`config.mk`:
```
export PLATFORM = asap7
export DESIGN_NAME = pend_event_decoder_flat
export DESIGN_NICKNAME = d
export VERILOG_FILES = /design/src/rtl/pend_event_decoder_pkg.sv /design/src/rtl/pend_event_decoder_if.sv /design/src/rtl/pend_event_decoder_prio_enc.sv /design/src/rtl/pend_event_decoder.sv /design/src/flat_wrapper.sv
export SDC_FILE = /design/constraint.sdc
export NUM_CORES = 1
export LEC_CHECK = 0
export BUFFER_PORTS_ARGS = -buffer_cell BUFx2_ASAP7_75t_R
export CAP_MARGIN = 25
export CORE_UTILIZATION = 50
export CORNER = WC
export CTS_CLUSTER_SIZE = 40
export DETAILED_ROUTE_END_ITERATION = 6
export GPL_TIMING_DRIVEN = 0
export PLACE_DENSITY_LB_ADDON = 0.05
export SKIP_CTS_REPAIR_TIMING = 1
export SYNTH_ARGS = -nofsm -noshare
export SYNTH_HDL_FRONTEND = slang
export SYNTH_SLANG_ARGS = --single-unit
```
`constraint.sdc`:
```
# times in ps, capacitances in fF
create_clock -name clk -period 400 [get_ports clk]
set_clock_uncertainty 15 [all_clocks]
set_input_delay 20 -clock clk [delete_from_list [all_inputs] [get_ports clk]]
set_output_delay 20 -clock clk [all_outputs]
set_load 0.5 [all_outputs]
```
`src/rtl/pend_event_decoder_pkg.sv`:
```
// Shared constants, types and helpers for the pending-event decoder.
package pend_event_decoder_pkg;

   localparam int unsigned N_EVT = 16;
   localparam int unsigned IDX_W = 4;

   localparam logic [0:0] PEND_ST_IDLE = 1'b0;
   localparam logic [0:0] PEND_ST_REQ  = 1'b1;

   // Big-endian event vector: bit [0] is index 15, bit [15] is index 0.
   typedef logic [0:N_EVT-1] evt_vec_t;
   typedef logic [0:IDX_W-1] evt_idx_t;

   // One-hot vector for an event index; numeric weight 2**idx lands on vec[15-idx].
   function automatic evt_vec_t idx_to_vec(input evt_idx_t idx);
      return N_EVT'(1) << idx;
   endfunction

endpackage

```
`src/rtl/pend_event_decoder_if.sv`:
```
// Post/offer/status bundle between event producers, the decoder and the consumer.
// Mask signals exist only when PEND_MASK_EN is defined.
interface pend_event_decoder_if;
   import pend_event_decoder_pkg::*;

   logic     post_vld;
   evt_idx_t post_idx;
   logic     req_vld;
   evt_idx_t req_idx;
   logic     req_ack;
   evt_vec_t pend;
   logic     ovf;
   logic     ovf_clr;
`ifdef PEND_MASK_EN
   logic     mask_wr;
   evt_vec_t mask_data;

   modport master (output post_vld, post_idx, req_ack, ovf_clr, mask_wr, mask_data,
                   input  req_vld, req_idx, pend, ovf);
   modport slave  (input  post_vld, post_idx, req_ack, ovf_clr, mask_wr, mask_data,
                   output req_vld, req_idx, pend, ovf);
`else
   modport master (output post_vld, post_idx, req_ack, ovf_clr,
                   input  req_vld, req_idx, pend, ovf);
   modport slave  (input  post_vld, post_idx, req_ack, ovf_clr,
                   output req_vld, req_idx, pend, ovf);
`endif

endinterface

```
`src/rtl/pend_event_decoder_prio_enc.sv`:
```
// Combinational 16:4 priority encoder over the eligible set; highest index wins.
module pend_prio_enc
   import pend_event_decoder_pkg::*;
(
   input  evt_vec_t elig_i,
   output evt_idx_t idx_c_o,
   output logic     any_c_o
);

   logic [N_EVT-1:0] elig_num;

   // Numeric view puts index i at bit i; later (higher) hits override earlier ones.
   always_comb begin
      elig_num = elig_i;
      idx_c_o  = '0;
      for (int unsigned i = 0; i < N_EVT; i++) begin
         if (elig_num[IDX_W'(i)]) idx_c_o = IDX_W'(i);
      end
   end

   assign any_c_o = |elig_i;

endmodule

```
`src/rtl/pend_event_decoder.sv`:
```
// Sticky pending-event store that re-offers the highest-priority eligible event.
// Optional enable mask compiled in with PEND_MASK_EN.
module pend_event_decoder
   import pend_event_decoder_pkg::*;
(
   input logic                  clk,
   input logic                  rst,
   pend_event_decoder_if.slave  ev_if
);

   logic [0:0] state_q, state_d;
   evt_vec_t   pend_q, pend_d;
   evt_idx_t   req_idx_q, req_idx_d;
   logic       req_vld_q, req_vld_d;
   logic       ovf_q, ovf_d;
   evt_vec_t   elig, set_vec, clr_vec;
   evt_idx_t   enc_idx;
   logic       enc_any;

`ifdef PEND_MASK_EN
   evt_vec_t mask_q, mask_d;

   always_comb mask_d = ev_if.mask_wr ? ev_if.mask_data : mask_q;

   always_ff @(posedge clk or posedge rst) begin
      if (rst) mask_q <= '1;
      else     mask_q <= mask_d;
   end

   assign elig = pend_q & mask_q;
`else
   assign elig = pend_q;
`endif

   pend_prio_enc u_prio_enc (
      .elig_i  (elig),
      .idx_c_o (enc_idx),
      .any_c_o (enc_any)
   );

   // Offer FSM plus pend/ovf next state; a same-cycle post beats the ack clear.
   always_comb begin
      state_d   = state_q;
      req_idx_d = req_idx_q;
      clr_vec   = '0;
      set_vec   = ev_if.post_vld ? idx_to_vec(ev_if.post_idx) : '0;

      if (state_q == PEND_ST_IDLE) begin
         if (enc_any) begin
            state_d   = PEND_ST_REQ;
            req_idx_d = enc_idx;
         end
      end else begin
         if (ev_if.req_ack) begin
            clr_vec = idx_to_vec(req_idx_q);
            state_d = PEND_ST_IDLE;
         end
      end

      req_vld_d = (state_d == PEND_ST_REQ);
      pend_d    = (pend_q & ~clr_vec) | set_vec;
      ovf_d     = (|(set_vec & pend_q & ~clr_vec)) | (ovf_q & ~ev_if.ovf_clr);
   end

   always_ff @(posedge clk or posedge rst) begin
      if (rst) begin
         state_q   <= PEND_ST_IDLE;
         pend_q    <= '0;
         req_idx_q <= '0;
         req_vld_q <= 1'b0;
         ovf_q     <= 1'b0;
      end else begin
         state_q   <= state_d;
         pend_q    <= pend_d;
         req_idx_q <= req_idx_d;
         req_vld_q <= req_vld_d;
         ovf_q     <= ovf_d;
      end
   end

   assign ev_if.req_vld = req_vld_q;
   assign ev_if.req_idx = req_idx_q;
   assign ev_if.pend    = pend_q;
   assign ev_if.ovf     = ovf_q;

endmodule

```
`src/flat_wrapper.sv`:
```
// flat-port wrapper written by rule: the top's interface ports become plain ports
module pend_event_decoder_flat import pend_event_decoder_pkg::*;
  (clk, rst, ev_if_post_vld, ev_if_post_idx, ev_if_req_ack, ev_if_ovf_clr, ev_if_req_vld, ev_if_req_idx, ev_if_pend, ev_if_ovf);
  pend_event_decoder_if ev_if_i ();
  input logic clk;
  input logic rst;
  input wire logic [$bits(ev_if_i.post_vld)-1:0] ev_if_post_vld;
  input wire logic [$bits(ev_if_i.post_idx)-1:0] ev_if_post_idx;
  input wire logic [$bits(ev_if_i.req_ack)-1:0] ev_if_req_ack;
  input wire logic [$bits(ev_if_i.ovf_clr)-1:0] ev_if_ovf_clr;
  output wire logic [$bits(ev_if_i.req_vld)-1:0] ev_if_req_vld;
  output wire logic [$bits(ev_if_i.req_idx)-1:0] ev_if_req_idx;
  output wire logic [$bits(ev_if_i.pend)-1:0] ev_if_pend;
  output wire logic [$bits(ev_if_i.ovf)-1:0] ev_if_ovf;
  assign ev_if_i.post_vld = ev_if_post_vld;
  assign ev_if_i.post_idx = ev_if_post_idx;
  assign ev_if_i.req_ack = ev_if_req_ack;
  assign ev_if_i.ovf_clr = ev_if_ovf_clr;
  assign ev_if_req_vld = ev_if_i.req_vld;
  assign ev_if_req_idx = ev_if_i.req_idx;
  assign ev_if_pend = ev_if_i.pend;
  assign ev_if_ovf = ev_if_i.ovf;
  pend_event_decoder u_core (.clk(clk), .rst(rst), .ev_if(ev_if_i));
endmodule
```
==> run_results.csv <==
group,metric,value,unit
cts,cts_made_buffers,3,
cts,clock_path_buffers,2,
grt,grt_overflow,0,
yosys,synthCells,154,
timing,worst_pin_slew,90.1,ps
yosys,ys.warnings.count,1,
yosys,syn_area,19.8,um2
routing,drt_pass1_iterations,3,
run_status,status,"complete, but fails checks",
worst_hold_path,hold_class,"input pin to flip-flop",
die,coreArea,36.9,um2
die,initial_core_util,53.6,%
timing,slew_violations,0,
die,fp-row-count,22,
run_status,violations,"setup timing",
yosys,synth_cell_types,24,
pwr,p_per_area,9110,nW/um2
routing,route.detailed.drc,0,
routing,vias,1791,
timing,finalSetupViolCount,1,
yosys,synth_area_leaders,"DFFASRHQNx1 (42%), AO21x1 (6.6%), INVx1 (5.5%)",
cells_and_area,layout-drive-gt1-share,43.0,%
placement,hpwl,349,um
cts,cts_htree_levels,1,
routing,drt-total-wl,455,um
timing,fmax,2170,MHz
yosys,synth_top_area_cell,"DFFASRHQNx1",
pwr,p_sw_share,37.9,%
placement,place_area,24.1,um2
pwr,p_int,0.153,mW
die,ios,31,
cts,cts_sinks,22,
cts,clk_pin_slew,56,ps
pwr,power_frac_comb,54.1,%
routing,drt_iter0_drc,15,
setup_path,r2r_setup_slack,-61,ps
routing,route.detailed.wl_per_inst,1.59,um
setup_path,worstSetupPathType,"flip-flop to flip-flop",
die,die-width,8.29,um
yosys,yosysSeqAreaShare,42.2,%
yosys,ys_seq_elements,22,
setup_path,crit_path_end_kind,"flip-flop",
timing,min_period,461,ps
timing,slew_headroom,71.8,%
grt,grt_pass1_vias,1601,
pwr,p_clk_share,8.5,%
pwr,total_power,0.247,mW
timing,setup_slack,-61.1,ps
grt,grt_pass1_wl,694,um
routing,ant_nets,0,
cells_and_area,fin_nets,253,
grt,track_usage,8.10,%
cells_and_area,syn_to_final_growth,37.2,%
pwr,leakage,282,nW
routing,via_per_inst,6.26,
timing,hold_violations,0,
setup_path,worstPathArrival,514,ps
placement,finalWeightedCongestion,0.490,
placement,port_buffers,30,
setup_path,cp-start-kind,"flip-flop",
cells_and_area,fin_area,27.1,um2
timing,rsz0062_at_grt,"true",
cts,cts_tree,"built",
die,die_area,68.6,um2
pwr,power.switching,0.0935,mW
cells_and_area,antenna_cells,0,
timing,hold_slack,1.92,ps
pwr,vdd_drop_max,2.82,mV
pwr,seqPwrFrac,37.4,%
flow_run,drv_cap,0,
setup_path,critPathMaxFanout,5,
timing,setup-tns-final,-61.1,ps
die,die_y,8.29,um
yosys,synth_top_area_share,42.2,%
cts,clkLatencyLatePin,71,ps
grt,grt_max_degree,23,
yosys,syn_avg_cell_area,0.128,um2
setup_path,required,453,ps
timing,timing.final.crit_share,115,%
cts,cts-root-buf,"BUFx2",
placement,place_ws,-66.0,ps
## cell usage in the layout, fill, tap and decap left out, types with 4 or more instances in the layout
master and count:
DFFASRHQNx1 22, AND3x1 10, OA211x2 7, AO21x1 15, OR4x1 4, AOI21x1 9
AND2x2 8, INVx1 25, NOR2x1 4, TIEHIx1 22, OA21x2 9, AO32x1 5
BUFx2 64, AND4x1 6, NAND2x1 9
## metal layers
layer	vias up	wire length, um	GRT usage, %
M7	-	0	0
M6	0	0	0
M5	0	18	2.88
M4	21	35	2.19
M3	98	244	17.7
M2	976	156	16.4
M1	696	-	-
## cells by family after synthesis
group / synth area share, %
AND/OR/NAND/NOR: 24.0
flip-flops: 42.2
buffers and inverters: 7.97
other: 0.221
AO/OA/AOI/OAI: 25.6
## worst paths after layout
check                                     endpoint                    start  cells past startpoint
max                               u_core.ev_if.ovf  u_core.ev_if.req_idx[1]                      6
min                           u_core.ev_if.pend[0]           ev_if_post_vld                      3
max reg2reg                       u_core.ev_if.ovf  u_core.ev_if.req_idx[1]                      6
min reg2reg                   u_core.ev_if.pend[5]     u_core.ev_if.pend[5]                      2
max in group asynchronous  u_core.ev_if.req_idx[0]                      rst                      5
min in group asynchronous  u_core.ev_if.req_idx[2]                      rst                      5
## critical path, stage by stage (launching register included)
cell	delay (ps)
DFFASRHQNx1	133
INVx3	29
AND4x2	64
AOI21x1	22
AO33x2	63
OR5x1	69
OR4x1	63
## cell usage after synthesis, drive strengths merged
master and instances:
OA21 9, AOI21 9, AO32 5, AO21 15, AO33 1, NOR2 4
OA211 7, INV 30, OR3 2, OR4 4, AND3 10, NAND2 9
OR5 3, OR2 3, AND4 8, TIEHI 1, DFFASRHQN 22, AND2 8
OAI21 2, BUF 2
## power by group through the flow
stage	logic, mW	registers [mW]	clock network, mW
floorplan	0.0743	0.0953	0
global placement	0.101	0.0991	0
detailed placement	0.102	0.0995	0
CTS	0.102	0.0978	0.0209
global route	0.140	0.0932	0.0226
finish	0.134	0.0923	0.0210
## registers in the layout (all words and copies together) (netlist names)
register              cells
u_core.ev_if.pend        16
u_core.ev_if.req_idx      4
u_core.ev_if.ovf          1
u_core.state_q            1
## per-stage QoR
| step | std cells | utilization, % |
|---|---|---|
| after floorplan | 175 | - |
| after global placement | 249 | 65.5 |
| after detailed placement | 249 | 65.5 |
| after CTS | 252 | 66.0 |
| after global routing | 286 | 73.5 |
| final | 286 | 73.5 |
## layout make-up
| class | instances | area (um2) |
|---|---|---|
| inverter | 30 | 1.43 |
| fill | 217 | 9.78 |
| buffer | 1 | 0.0729 |
| clock buffer | 3 | 0.219 |
| multi-input combinational | 99 | 9.81 |
| sequential | 22 | 8.34 |
| timing repair buffer | 65 | 4.99 |
| tie | 22 | 0.962 |
| tap | 44 | 1.28 |
Note: power is estimated with default switching activity, not from simulation.
